==> src/rtl/dep_wakeup_sched.sv <==
// Dependency wakeup scheduler: per-slot dependency rows cleared by completions; one ready slot offered per cycle.
// Optional DEP_SCHED_OLDEST_FIRST_EN selects the oldest ready slot through an age matrix instead of the lowest index.
//
// slot state (occ,iss,dep) | meaning
// FREE    (0,0,-)          | slot unused
// WAIT    (1,0,!=0)        | allocated, waiting on producers
// READY   (1,0,==0)        | allocated, eligible for issue
// ISSUED  (1,1,-)          | accepted by execute, waiting for done
module dep_wakeup_sched #(
   parameter int bs = 16,
   localparam int IW = $clog2(bs)
) (
   input  logic          clk,
   input  logic          rst,
   input  logic          alloc_valid,
   input  logic [IW-1:0] alloc_index,
   input  logic [bs-1:0] alloc_dep,
   output logic          issue_valid,
   output logic [IW-1:0] issue_index,
   input  logic          issue_ready,
   input  logic          done_valid,
   input  logic [IW-1:0] done_index,
   output logic [bs-1:0] pending,
   output logic [IW:0]   occupancy,
   output logic          full,
   output logic          empty,
   output logic          err
);

   localparam logic [bs-1:0] one_hot0 = bs'(1);

   logic [bs-1:0]          occ, occ_nxt, iss, iss_nxt, ready;
   logic [bs-1:0]          done_mask, self_mask;
   logic [bs-1:0][bs-1:0]  dep, dep_nxt;
   logic [IW:0]            occ_cnt, occ_cnt_nxt;
   logic                   err_q, err_nxt, done_ok, alloc_ok, issue_fire;

`ifdef DEP_SCHED_OLDEST_FIRST_EN
   // age[k][j]=1: slot j was already occupied when slot k was allocated
   logic [bs-1:0][bs-1:0]  age, age_nxt;
`endif

   always_comb begin
      for (int k = 0; k < bs; k++)
         ready[k] = occ[k] & ~iss[k] & ~(|dep[k]);
   end

   always_comb begin
      issue_valid = |ready;
      issue_index = '0;
`ifdef DEP_SCHED_OLDEST_FIRST_EN
      for (int k = 0; k < bs; k++)
         if (ready[k] && ((age[k] & ready) == '0))
            issue_index = IW'(k);
`else
      for (int k = bs - 1; k >= 0; k--)
         if (ready[k])
            issue_index = IW'(k);
`endif
   end

   always_comb begin
      done_ok    = done_valid & occ[done_index] & iss[done_index];
      done_mask  = done_ok ? (one_hot0 << done_index) : '0;
      self_mask  = one_hot0 << alloc_index;
      // a slot being freed by done this cycle may be re-allocated in the same cycle
      alloc_ok   = alloc_valid & ~(occ[alloc_index] & ~done_mask[alloc_index]);
      issue_fire = issue_valid & issue_ready;

      occ_nxt = occ & ~done_mask;
      iss_nxt = iss & ~done_mask;
      for (int k = 0; k < bs; k++)
         dep_nxt[k] = dep[k] & ~done_mask;
      if (issue_fire)
         iss_nxt[issue_index] = 1'b1;
      if (alloc_ok) begin
         occ_nxt = occ_nxt | self_mask;
         iss_nxt = iss_nxt & ~self_mask;
         dep_nxt[alloc_index] = alloc_dep & occ & ~self_mask & ~done_mask;
      end

      occ_cnt_nxt = occ_cnt + {{IW{1'b0}}, alloc_ok} - {{IW{1'b0}}, done_ok};
      err_nxt     = err_q | (done_valid & ~done_ok) | (alloc_valid & ~alloc_ok);
   end

   always_ff @(posedge clk or posedge rst) begin
      if (rst) begin
         occ     <= '0;
         iss     <= '0;
         dep     <= '0;
         occ_cnt <= '0;
         err_q   <= 1'b0;
      end else begin
         occ     <= occ_nxt;
         iss     <= iss_nxt;
         dep     <= dep_nxt;
         occ_cnt <= occ_cnt_nxt;
         err_q   <= err_nxt;
      end
   end

`ifdef DEP_SCHED_OLDEST_FIRST_EN
   // a re-allocated slot becomes younger than every other occupant
   always_comb begin
      age_nxt = age;
      if (alloc_ok) begin
         for (int k = 0; k < bs; k++)
            age_nxt[k][alloc_index] = 1'b0;
         age_nxt[alloc_index] = occ & ~done_mask & ~self_mask;
      end
   end

   always_ff @(posedge clk or posedge rst) begin
      if (rst) age <= '0;
      else     age <= age_nxt;
   end
`endif

   assign pending   = occ;
   assign occupancy = occ_cnt;
   assign full      = (occ_cnt == (IW+1)'(bs));
   assign empty     = (occ_cnt == '0);
   assign err       = err_q;

endmodule

==> config.mk <==
export PLATFORM = ihp-sg13g2
export DESIGN_NAME = dep_wakeup_sched
export DESIGN_NICKNAME = d
export VERILOG_FILES = /design/src/rtl/dep_wakeup_sched.sv
export SDC_FILE = /design/constraint.sdc
export NUM_CORES = 1
export LEC_CHECK = 0
export ABC_CLOCK_PERIOD_IN_PS = 8700
export BUFFER_PORTS_ARGS = -buffer_cell sg13g2_buf_4
export CAP_MARGIN = 20
export CORE_MARGIN = 20
export CORE_UTILIZATION = 25
export CTS_BUF_LIST = sg13g2_buf_8
export CTS_CLUSTER_DIAMETER = 80
export DETAILED_ROUTE_END_ITERATION = 6
export HOLD_SLACK_MARGIN = 0.12
export PLACE_DENSITY_LB_ADDON = 0.05
export REMOVE_ABC_BUFFERS = 1
export SYNTH_ARGS = -nofsm -noshare
export SYNTH_HDL_FRONTEND = slang
export SYNTH_SLANG_ARGS = --single-unit
==> constraint.sdc <==
create_clock -name clk -period 8.7 [get_ports clk]
set_input_delay 0.435 -clock clk [delete_from_list [all_inputs] [get_ports clk]]
set_output_delay 0.435 -clock clk [all_outputs]
set_load 0.01 [all_outputs]
---- Yosys cells after proc, flatten, opt, wreduce, memory -nomap -nowiden ----
Index checks and enable logic that the tools add are counted.
word-level totals
  flip-flop bits (word level) ............. 294
  input bits .............................. 29
  output and inout bits ................... 29
operators by class
  add/subtract/negate cells ............... 2
  magnitude comparators ................... 5
  eq/ne operators ......................... 1
  shift operators ......................... 2
  mux-type cells .......................... 34
  bitwise operators ....................... 103
  reductions and logical operators ........ 20
operators with widths
  cell                                                        count
  bitwise AND 16 bit                                          22
  OR reduction 16 bit                                         17
  bitwise mux 256 bit                                         1
  2-to-1 mux 256 bit                                          1
  2-to-1 mux 16 bit                                           5
  demux 16 bit (select 4 bit)                                 1
  2-to-1 mux 4 bit                                            16
  bitwise AND 1 bit                                           39
  NOT 1 bit                                                   36
  NOT 16 bit                                                  2
  OR 16 bit                                                   2
  << shifter 1 x 4 -> 16 bit, first input constant            2
  binary-select mux 1 bit (select 4 bit)                      4
  less-than comparator 4 x 5 -> 1 bit, second input constant  3
  >= comparator 4 x 1 -> 1 bit, second input constant         2
  adder 5 x 1 -> 5 bit                                        1
  == test 5 bit, second input constant                        1
  zero test 5 bit                                             1
  2-to-1 mux 1 bit                                            5
  subtractor 5 x 1 -> 5 bit                                   1
  demux 1 bit (select 4 bit)                                  1
  logical AND 1 bit                                           2
  OR 1 bit                                                    2

---- Depth between registers and ports, before layout ----
Gate-level depths: netlist (run 1).
  depth in word-level cells ............... 27
  gate-level depth with buffers ........... 15
  gate-level depth less buffers ........... 10

---- Worst setup path before layout (run 1) ----
No wires, ideal clock.
  kind .................................... input port to flip-flop
  start point ............................. in done_index[0]
  end point ............................... reg dep[12] in the netlist's numbering
  arrival ................................. 1.850 ns
  required time ........................... 8.568 ns
  slack ................................... 6.718 ns
  stages on the path ...................... 14
  buffers on the path ..................... 5
  path through ............................ buf_8 > buf_16 > nand3_1 > o21ai_1 > a21oi_2 > nor4_2 > a21o_1 > a21oi_2 > or2_1 > buf_8 > nand3b_1 > buf_4 > buf_8 > o21ai_1
RTL lines
  item                  RTL line  RTL
  start, declared       22        input logic [IW-1:0] done_index,
  end signal, assigned  96        dep <= dep_nxt;
  end, declared         34        logic [bs-1:0][bs-1:0] dep, dep_nxt;

==> out/metrics.cfg, run 1 <==
[sta]
period_minus_slack_ns=3.05
clock.fmax_mhz=328
slew-limit-headroom_pct=57.3
fin_crit_sh_pct=35.0
skew_ns=0.0166
fin_setup_tns_ns=0
rsz0062_at_grt=false
setup_viol=0
tightest_slew_ns=1.07
whs_ns=0.278
drv_fanout=0
hold_viol=0
finalMaxSlewViolations=0

[setup_path]
critPathRequiredTime_ns=8.90
r2r_slack_ns=5.78
start_kind=input pin
path_class=input pin to flop
cp_max_fo=8
critPathCaptureType=flop
arrival_ns=3.25

[cells_and_area]
n_antenna_cell=0
fillCellCount=6801
stdcell_count=1611
fin_nets=1622
seq_area_mm2=0.0144
final_util_pct=27.5
syn_to_final_growth_pct=7.90
drive_above_1_share_pct=8.44
multi_input_area_mm2=0.00934

[logic_synthesis]
yosys_register_bits=294
yosysMostFrequentCell=dfrbpq_1
synth_top_area_share_pct=56.5
synth_commonest_cells=294 x dfrbpq_1, 256 x o21ai_1, 208 x nand3_1, 154 x nand2_1, 76 x buf_1
synth_largest_area_cell=dfrbpq_1
netlist_area_mm2=0.0255
synth.distinct_cells=37
synth.avg_cell_area_um2=17.5
yosys_warnings=1
synth.area.top_cells=dfrbpq_1 57%, o21ai_1 9.1%, nand3_1 7.4%
syn_inst=1458
synth_ff_type=dfrbpq_1
yosysSeqAreaShare_pct=56.5

[worst_hold_path]
hp-class=flop to flop

[pwr]
p_per_area_mw_per_mm2=150
power_w=0.00413
p_leak_nw=4640
ir_worst_vdd_mv=3.27

[global_route]
grt_util_metal3_pct=14.9
use_metal4_pct=0.118
grt_overflow=0
grt_busiest_layer=Metal2
antenna_found_initial=0
grt_usage_pct=8.05
grt_pass1_vias=12216
grt_max_degree=9
grtUsagemetal2_pct=17.4
grt_pass1_wl_um=111000

[status]
outcome=finished clean

[clock_network]
tritoncts=done
cts_resized=0
root_buffer=buf_8
clk_latency_ns=0.34
cts_sinks=294
cts_buffer_depth=3
clk_pin_slew_ns=0.03
cts_setup_buffers=0
htreeDepth=3
numCtsBuffers=50
holdBufCountCts=0

[floorplanning]
start_util_pct=25.5
fp-row-count=83
die_h_um=359
die_x_um=359
core_mm2=0.100
tapCellCount=0
io_pins=58
die_area_mm2=0.129

[route]
wirelength_um=79900
drt_iter0_drc=584
vias_per_cell=7.24
routed-via-count=11657
drc=0
wl_per_cell_um=49.6
drtPass1Iterations=4
drtAntennaViolNets=0

[place]
portBuffers=57
routabilityCongestion=0.486
dpl.hpwl_um=60800
dp.cells=1541

[flow_run]
max_cap_violations=0

[cell families after synthesis]
logic type                Yosys count  synth area share (%)
AOI/OAI and AO/OA                 308                  11.3
xor gates and xnor gates            6                 0.342
buffers and inverters             181                  6.88
DFF                               294                  56.5
muxes                               8                  1.04
and+or+nand+nor                   661                  23.9
[critical path: stages]
cell and delay (ns):
buf_4 0.07, buf_1 0.16, buf_1 0.20, buf_1 0.21, o21ai_1 0.19, nand3_1 0.23, buf_1 0.27, nand4_1 0.83
buf_1 0.41, or3_1 0.20, o21ai_1 0.04
[layer usage]
metal,wire (µm),up-vias
Metal4,1450,4
Metal2,37300,5831
Metal1,-,5673
Metal3,41100,149
Metal5,37,-
[area by class of cell]
type / instances / area share, %
Clock inverter: 10 / 0.277
Inverter: 31 / 0.620
Timing Repair Buffer: 233 / 7.65
Multi-Input combinational cell: 983 / 33.9
Clock buffer: 60 / 5.15
Sequential cell: 294 / 52.4
[through the flow]
step	worst slack [ns]	cell area, µm²
4_1_cts	5.65	27500
6_report	5.65	27500
2_1_floorplan	3.10	23900
3_5_place_dp	5.34	26000
5_1_grt	5.46	27500
3_3_place_gp	5.48	26000
[report_power, final]
part	switching, W	internal [W]	total, W
sequential	0.000174	0.00225	0.00243
combinational	0.000478	0.000313	0.000791
clock	0.000398	0.000513	0.000915
[flip-flops by register name, summed over array words and instances (netlist names)]
name,cells
dep,256
err,1
iss,16
occupancy,5
pending,16
[path summary, 6_finish.rpt]
check	startpoint	end	cells after the start
max reg2reg	pending[14]	dep[39]	14
min reg2reg	dep[0]	dep[0]	1
max in group asynchronous	rst	dep[102]	10
max	done_index[0]	dep[70]	11
min	dep[0]	dep[0]	1
min in group asynchronous	rst	dep[146]	2
[cells in the final DEF (no fill, tap or decap)]
cell type	netlist	final
a21o_1	10	10
a21oi_1	23	23
a21oi_2	3	3
a221oi_1	3	3
a22oi_1	13	13
and2_1	11	11
and3_1	17	17
and4_1	6	6
buf_1	76	176
buf_4	14	57
buf_8	17	60
dfrbpq_1	294	294
inv_1	30	34
inv_2	1	4
inv_4	0	3
mux2_1	2	2
mux4_1	6	6
nand2_1	154	154
nand2_2	1	1
nand2b_1	24	24
nand2b_2	2	2
nand3_1	208	208
nand3b_1	21	21
nand4_1	35	35
nor2_1	30	30
nor2_2	1	1
nor2b_1	39	39
nor3_1	9	9
nor3_2	4	4
nor4_1	63	63
nor4_2	1	1
o21ai_1	256	256
or2_1	28	28
or3_1	5	5
or4_1	2	2
xnor2_1	6	6
Note: power is estimated with default switching activity, not from simulation.
==> run 2: changes to the inputs <==
Settings changed: ABC_AREA set to 1, ABC_CLOCK_PERIOD_IN_PS 8700 to 2750.
Clock period 8.7 ns to 2.75 ns, I/O delays scaled along.
==> run 2 against run 1 <==
Against the previous run: critical path depth rose by 9; largest cell class unchanged; critical path type is now flop to flop; first-iteration DRC count fell by 13%; die area fell by 3.7%.
==> out/metrics.cfg, run 2 <==
[status]
outcome=finished clean

[logic_synthesis]
synth_largest_area_cell=dfrbpq_1
yosysMostFrequentCell=dfrbpq_1
synth_ff_type=dfrbpq_1
synth_comb_area_leader=simple AND/OR/NAND/NOR gates
synth_top_area_share_pct=59.0  ; +2.5 points
synth.area.mux_share_pct=0  ; -1.0 points
yosys_warnings=1  ; unchanged
synth.avg_cell_area_um2=17.2  ; -1.4%
synth.distinct_cells=29  ; -22%
netlist_area_mm2=0.0244  ; -4.2%
synth_commonest_cells=294 x dfrbpq_1, 275 x nand3_1, 260 x o21ai_1, 90 x nand2_1, 78 x inv_1
yosysSeqAreaShare_pct=59.0  ; +2.5 points
synthSimpleGateAreaFrac_pct=23.5  ; -0.38 points
yosys_register_bits=294  ; unchanged
synth.area.top_cells=dfrbpq_1 59%, nand3_1 10%, o21ai_1 9.7%
synth_compound_area_share_pct=11.3  ; +0.021 points
syn_inst=1416  ; -2.9%
synthXorXnorAreaFrac_pct=0.297  ; -0.044 points

[floorplanning]
tapCellCount=0  ; unchanged
die_area_mm2=0.124  ; -3.7%
fp-row-count=81  ; -2.4%
die_x_um=353  ; -1.9%
core_mm2=0.0955  ; -4.5%
die_h_um=353  ; -1.9%
start_util_pct=25.6  ; +0.070 points
io_pins=58  ; unchanged

[setup_path]
r2r_slack_ns=0.24  ; -5.54 ns
slowest_delay_ns=0.32  ; -0.51 ns
arrival_ns=2.68  ; -0.57 ns
start_kind=flop
cp_max_fo=8  ; unchanged
cpMaxStageDelayCell=dfrbpq_1
crit_buf_inv=3  ; -3
critPathRequiredTime_ns=2.92  ; -5.98 ns
path_cells=nand2_1 > nand2_1 > nor2_1 > nor2_1 > nor2_1 > nor2_2 > nand4_1 > nor2_1 > nand3_1 > nand2_1 > nor2b_1 > nand2_2 > nand2_1 > nand2_2 > nand2_2 > inv_8 > buf_2 > nand2_2 > buf_1 > o21ai_1
crit_family=simple AND/OR/NAND/NOR gates
critPathCaptureType=flop
path_class=flop to flop

[cells_and_area]
largest_reg_flops=256  ; unchanged
mostFrequentLayoutCells=294 x dfrbpq_1, 275 x nand3_1, 260 x o21ai_1
fin_nets=1695  ; +4.5%
final_util_pct=29.0  ; +1.4 points
drive_above_1_share_pct=10.9  ; +2.4 points
final_common_cell=dfrbpq_1
syn_to_final_growth_pct=13.3
n_antenna_cell=0  ; unchanged
top_register=dep

[sta]
skew_ns=0.0218  ; +0.00514 ns
slew-limit-headroom_pct=77.7  ; +20 points
clock.fmax_mhz=398
hold_viol=0  ; unchanged
setup_slack_ns=0.240  ; -5.41 ns
tightest_slew_ns=0.559  ; -0.512 ns
setup_viol=0  ; unchanged
finalMaxSlewViolations=0  ; unchanged
rsz0062_at_grt=false
fin_crit_sh_pct=91.3
drv_fanout=0  ; unchanged
period_minus_slack_ns=2.51

[route]
wirelength_um=78300  ; -2.0%
drc=0  ; unchanged
drt_iter0_drc=508  ; -13%
wl_metal4_um=1230  ; -15%
vias_per_cell=7.00  ; -3.2%
wl_metal3_um=39800  ; -3.2%
drtAntennaViolNets=0  ; unchanged
wl_metal2_um=37200  ; -0.32%
routed-via-count=11710  ; +0.45%
wl_per_cell_um=46.8  ; -5.6%
drtPass1Iterations=4  ; unchanged

[place]
dpl.hpwl_um=60700  ; about the same
dp_slack_ns=0.0551  ; -5.29 ns
portBuffers=57  ; unchanged
routabilityCongestion=0.473  ; -2.7%

[global_route]
grt_max_degree=9  ; unchanged
grt_usage_pct=8.19  ; +0.14 points
grt_overflow=0  ; unchanged
grt_pass1_wl_um=109000  ; -1.1%
grt_pass1_vias=12531  ; +2.6%
antenna_found_initial=0  ; unchanged

[clock_network]
clk_pin_slew_ns=0.04  ; about the same
tritoncts=done
numCtsBuffers=48  ; -4.0%
cts_buffer_depth=3  ; unchanged
cts_sinks=294  ; unchanged
root_buffer=buf_8
clk_latency_ns=0.33  ; about the same
htreeDepth=3  ; unchanged

[pwr]
p_leak_nw=4350  ; -6.2%
ir_worst_vdd_mv=3.58  ; +9.3%
p_per_area_mw_per_mm2=471  ; +210%

[flow_run]
max_cap_violations=0  ; unchanged

[worst_hold_path]
hp-class=input pin to flop

-- run 2: changes by cell type in the layout (fill, tap and decap cells not counted), sizes merged, moves of 21 or more --
cell / previous run / this run
nor2: 31 / 69
nor3: 13 / 39
inv: 41 / 89
nand2b: 26 / 3
nand3b: 21 / 0
nor2b: 39 / 13
buf: 293 / 339
nand3: 208 / 275
nand2: 155 / 110
-- run 2: per-stage QoR --
step | TNS (ns) | total power [W] | area (µm²) | hold WS [ns] | std cells
after floorplan | -751.07 | 0.00910 | 23500 | 0.248 | 1309
after global placement | 0 | 0.0106 | 26100 | 0.272 | 1594
after detailed placement | 0 | 0.0106 | 26100 | 0.274 | 1594
after CTS | 0 | 0.0131 | 27600 | 0.125 | 1667
after global routing | 0 | 0.0136 | 27700 | 0.125 | 1672
final | 0 | 0.0130 | 27700 | 0.156 | 1672
-- run 2: area by class of cell --
cell class                      count  area (µm²)
Sequential cell                   294       14400
Inverter                           82         464
Clock buffer                       49        1160
Timing Repair Buffer              307        2980
Fill cell                        6479       67900
Multi-Input combinational cell    933        8600
Clock inverter                      7        59.9
-- run 2: path summary, 6_finish.rpt --
kind,startpoint,cells past startpoint,end
min in group asynchronous,rst,2,dep[17]
max reg2reg,pending[10],20,dep[246]
min reg2reg,dep[170],1,dep[170]
max in group asynchronous,rst,5,dep[207]
max,pending[10],20,dep[246]
min,alloc_index[3],3,iss[5]
-- run 2: kinds of logic (layout without fill, tap and decap cells) --
kind of cell | Yosys count | count (layout)
flip-flops | 294 | 294
buffers and inverters | 189 | 445
XOR/XNOR | 5 | 5
AND/OR/NAND/NOR | 628 | 628
AO/OA/AOI/OAI | 300 | 300
-- run 2: where the power goes --
group	total (W)	switching, W	internal [W]
sequential	0.00781	0.000509	0.00730
combinational	0.00269	0.00167	0.00102
clock	0.00254	0.00121	0.00133
total	0.0130	0.00339	0.00965
-- run 2: timing repair --
| item | in CTS | in global routing |
|---|---|---|
| setup buffers | 0 | 5 |
| hold endpoints to repair | 17 | 0 |
| resized for setup | 0 | 2 |
| hold buffers | 17 | 0 |
| setup endpoints to repair | 0 | 11 |
-- run 2: metal layers --
layer | part of all wire, % | up-vias | GRT usage [%]
Metal2 | 48 | 5819 | 18.0
Metal4 | 1.6 | 8 | 0.0442
Metal5 | 0.097 | - | 0
Metal3 | 51 | 144 | 14.9
Metal1 | - | 5739 | -
-- run 2: tightest hold or removal path, stage by stage --
cell	delay [ns]
buf_4	0.10
nor3_1	0.08
a22oi_1	0.09
==> run 3: changes to the inputs <==
Settings changed: REMOVE_ABC_BUFFERS 1 to unset.
==> run 3 against run 2 <==
Against the previous run: sequential power about the same; count of clock-buffer cells in the layout unchanged; clock skew down 0.0027 ns; hold slack better by 0.0018 ns; register-to-register slack better by 0.03 ns; core utilization up 0.17 points; combinational power about the same; via count down 0.80%; critical endpoint is now dep[152]; global-route usage about the same; clock power about the same; sequential cell count unchanged; maximum frequency up 1.1%.
==> out/metrics.cfg, run 3 (synthesized netlist as in run 2, its figures left out) <==
[floorplanning]
tapCellCount=0  ; unchanged
io_pins=58  ; unchanged
die_area_mm2=0.124  ; unchanged
core_mm2=0.0955  ; unchanged
start_util_pct=25.6  ; unchanged
die_h_um=353  ; unchanged
die_x_um=353  ; unchanged
fp-row-count=81  ; unchanged

[cells_and_area]
fin_nets=1713  ; +1.1%
seq_area_mm2=0.0144  ; about the same
top_register=dep
stdcell_count=1688  ; +0.96%
largest_reg_flops=256  ; unchanged
drive_above_1_share_pct=11.6  ; +0.67 points
syn_to_final_growth_pct=13.9
mostFrequentLayoutCells=292 x dfrbpq_1, 275 x nand3_1, 260 x o21ai_1
multi_input_area_mm2=0.00860  ; unchanged
final_common_cell=dfrbpq_1
final_util_pct=29.1  ; +0.17 points
n_antenna_cell=0  ; unchanged
fillCellCount=6425  ; -0.83%

[setup_path]
start_kind=flop
path_class=flop to flop
cp_max_fo=8  ; unchanged
r2r_slack_ns=0.27  ; +0.03 ns
arrival_ns=2.65  ; -0.03 ns
critPathRequiredTime_ns=2.92  ; about the same
critPathCaptureType=flop

[sta]
period_minus_slack_ns=2.48  ; -0.0265 ns
clock.fmax_mhz=403  ; +1.1%
hold_viol=0  ; unchanged
rsz0062_at_grt=false
drv_fanout=0  ; unchanged
skew_ns=0.0190  ; -0.00274 ns
setup_viol=0  ; unchanged
fin_crit_sh_pct=90.3  ; -0.96 points
slew-limit-headroom_pct=75.6  ; -2.1 points
finalMaxSlewViolations=0  ; unchanged
tightest_slew_ns=0.613  ; +0.0535 ns
fin_setup_tns_ns=0  ; unchanged

[route]
vias_per_cell=6.88  ; -1.7%
drt_iter0_drc=540  ; +6.3%
wl_metal4_um=1200  ; -2.2%
routed-via-count=11616  ; -0.80%
drtPass1Iterations=4  ; unchanged
drc=0  ; unchanged
wirelength_um=78200  ; -0.14%
wl_per_cell_um=46.3  ; -1.1%
wl_metal2_um=36900  ; -0.87%
wl_metal3_um=40100  ; +0.79%
drtAntennaViolNets=0  ; unchanged

[place]
dp.cells=1618  ; +1.5%
portBuffers=57  ; unchanged
routabilityCongestion=0.472  ; -0.11%
dpl.hpwl_um=61000  ; +0.49%

[clock_network]
htreeDepth=3  ; unchanged
clk_pin_slew_ns=0.04  ; about the same
cts_sinks=294  ; unchanged
clk_latency_ns=0.33  ; about the same
cts_buffer_depth=3  ; unchanged
tritoncts=done
cts_setup_buffers=0  ; unchanged
root_buffer=buf_8
numCtsBuffers=48  ; unchanged

[global_route]
grt_usage_pct=8.20  ; about the same
grt_max_degree=9  ; unchanged
grt_overflow=0  ; unchanged
antenna_found_initial=1  ; +1
grt_pass1_vias=12389  ; -1.1%
grt_pass1_wl_um=109000  ; -0.36%

[pwr]
p_per_area_mw_per_mm2=468  ; -0.78%
p_leak_nw=4360  ; about the same
ir_worst_vdd_mv=10.2  ; +190%

[flow_run]
max_cap_violations=0  ; unchanged

[status]
outcome=finished clean

[logic_synthesis]
syn_nets=1445

[worst_hold_path]
hp-class=input pin to flop

==> run 3: changes by cell type in the layout (fill, tap and decap cells not counted) <==
cell and delta:
buf_1 +10, buf_2 +9, buf_4 -2, buf_8 +2, dfrbpq_1 -2, dfrbpq_2 +2
dlygate4sd3_1 -1, inv_1 -4, inv_4 +2
==> run 3: final timing paths <==
kind                                  to    startpoint  cells after the start
worst max-delay path            dep[152]    pending[3]                     22
worst min-delay path            dep[179]  alloc_dep[3]                      4
worst max register to register  dep[152]    pending[3]                     22
worst min register to register  dep[170]      dep[170]                      1
max in group asynchronous       dep[172]           rst                      6
min in group asynchronous       dep[190]           rst                      3
==> run 3: layout make-up <==
type	count	share of cell area, %
timing repair buffer	325	11.3
multi-input combinational	933	30.9
sequential	294	51.8
inverter	82	1.70
clock inverter	5	0.189
clock buffer	49	4.15
==> run 3: worst max-delay path, cell delays in order, from the launching register on <==
cell and delay (ns):
dfrbpq_1 0.28, nand3_1 0.10, nand2_1 0.06, nor2_1 0.05, nor2b_1 0.07, nand2_1 0.08, nand2_1 0.05, nand3_1 0.14
buf_1 0.17, nor2_1 0.11, a21oi_1 0.08, nand2_1 0.06, nand2_1 0.05, nand2_1 0.04, a21oi_1 0.07, nand2_2 0.07
nand2_2 0.12, inv_8 0.07, buf_2 0.15, nand2_2 0.11, buf_4 0.13, buf_1 0.16, o21ai_1 0.12
==> run 3: what timing repair did <==
action | in CTS | in global routing
endpoints found under the setup margin | 0 | 62
gates resized for setup | 0 | 5
hold endpoints to repair | 15 | 0
hold buffers | 16 | 0
==> run 3: per-layer routing <==
metal | vias to the layer above | track usage [%] | part of all wire (%)
Metal1 | 5774 | - | -
Metal2 | 5729 | 17.7 | 47
Metal3 | 113 | 15.2 | 51
Metal4 | 0 | 0.0646 | 1.5
Metal5 | - | 0 | 0
==> run 3: power by group <==
group	internal (W)	switching, W
Combinational	0.00104	0.00163
Sequential	0.00730	0.000499
Clock	0.00133	0.00121
Total	0.00967	0.00334
==> run 3: through the flow <==
step / total power, W / hold slack [ns] / worst slack, ns / instance area (µm²)
5_1_grt: 0.0136 / 0.134 / 0.00147 / 27800
6_report: 0.0130 / 0.158 / 0.266 / 27800
4_1_cts: 0.0131 / 0.127 / 0.152 / 27800
3_5_place_dp: 0.0106 / 0.274 / 0.0975 / 26300
3_3_place_gp: 0.0106 / 0.272 / 0.0751 / 26300
2_1_floorplan: 0.00907 / 0.248 / 0.865 / 24400
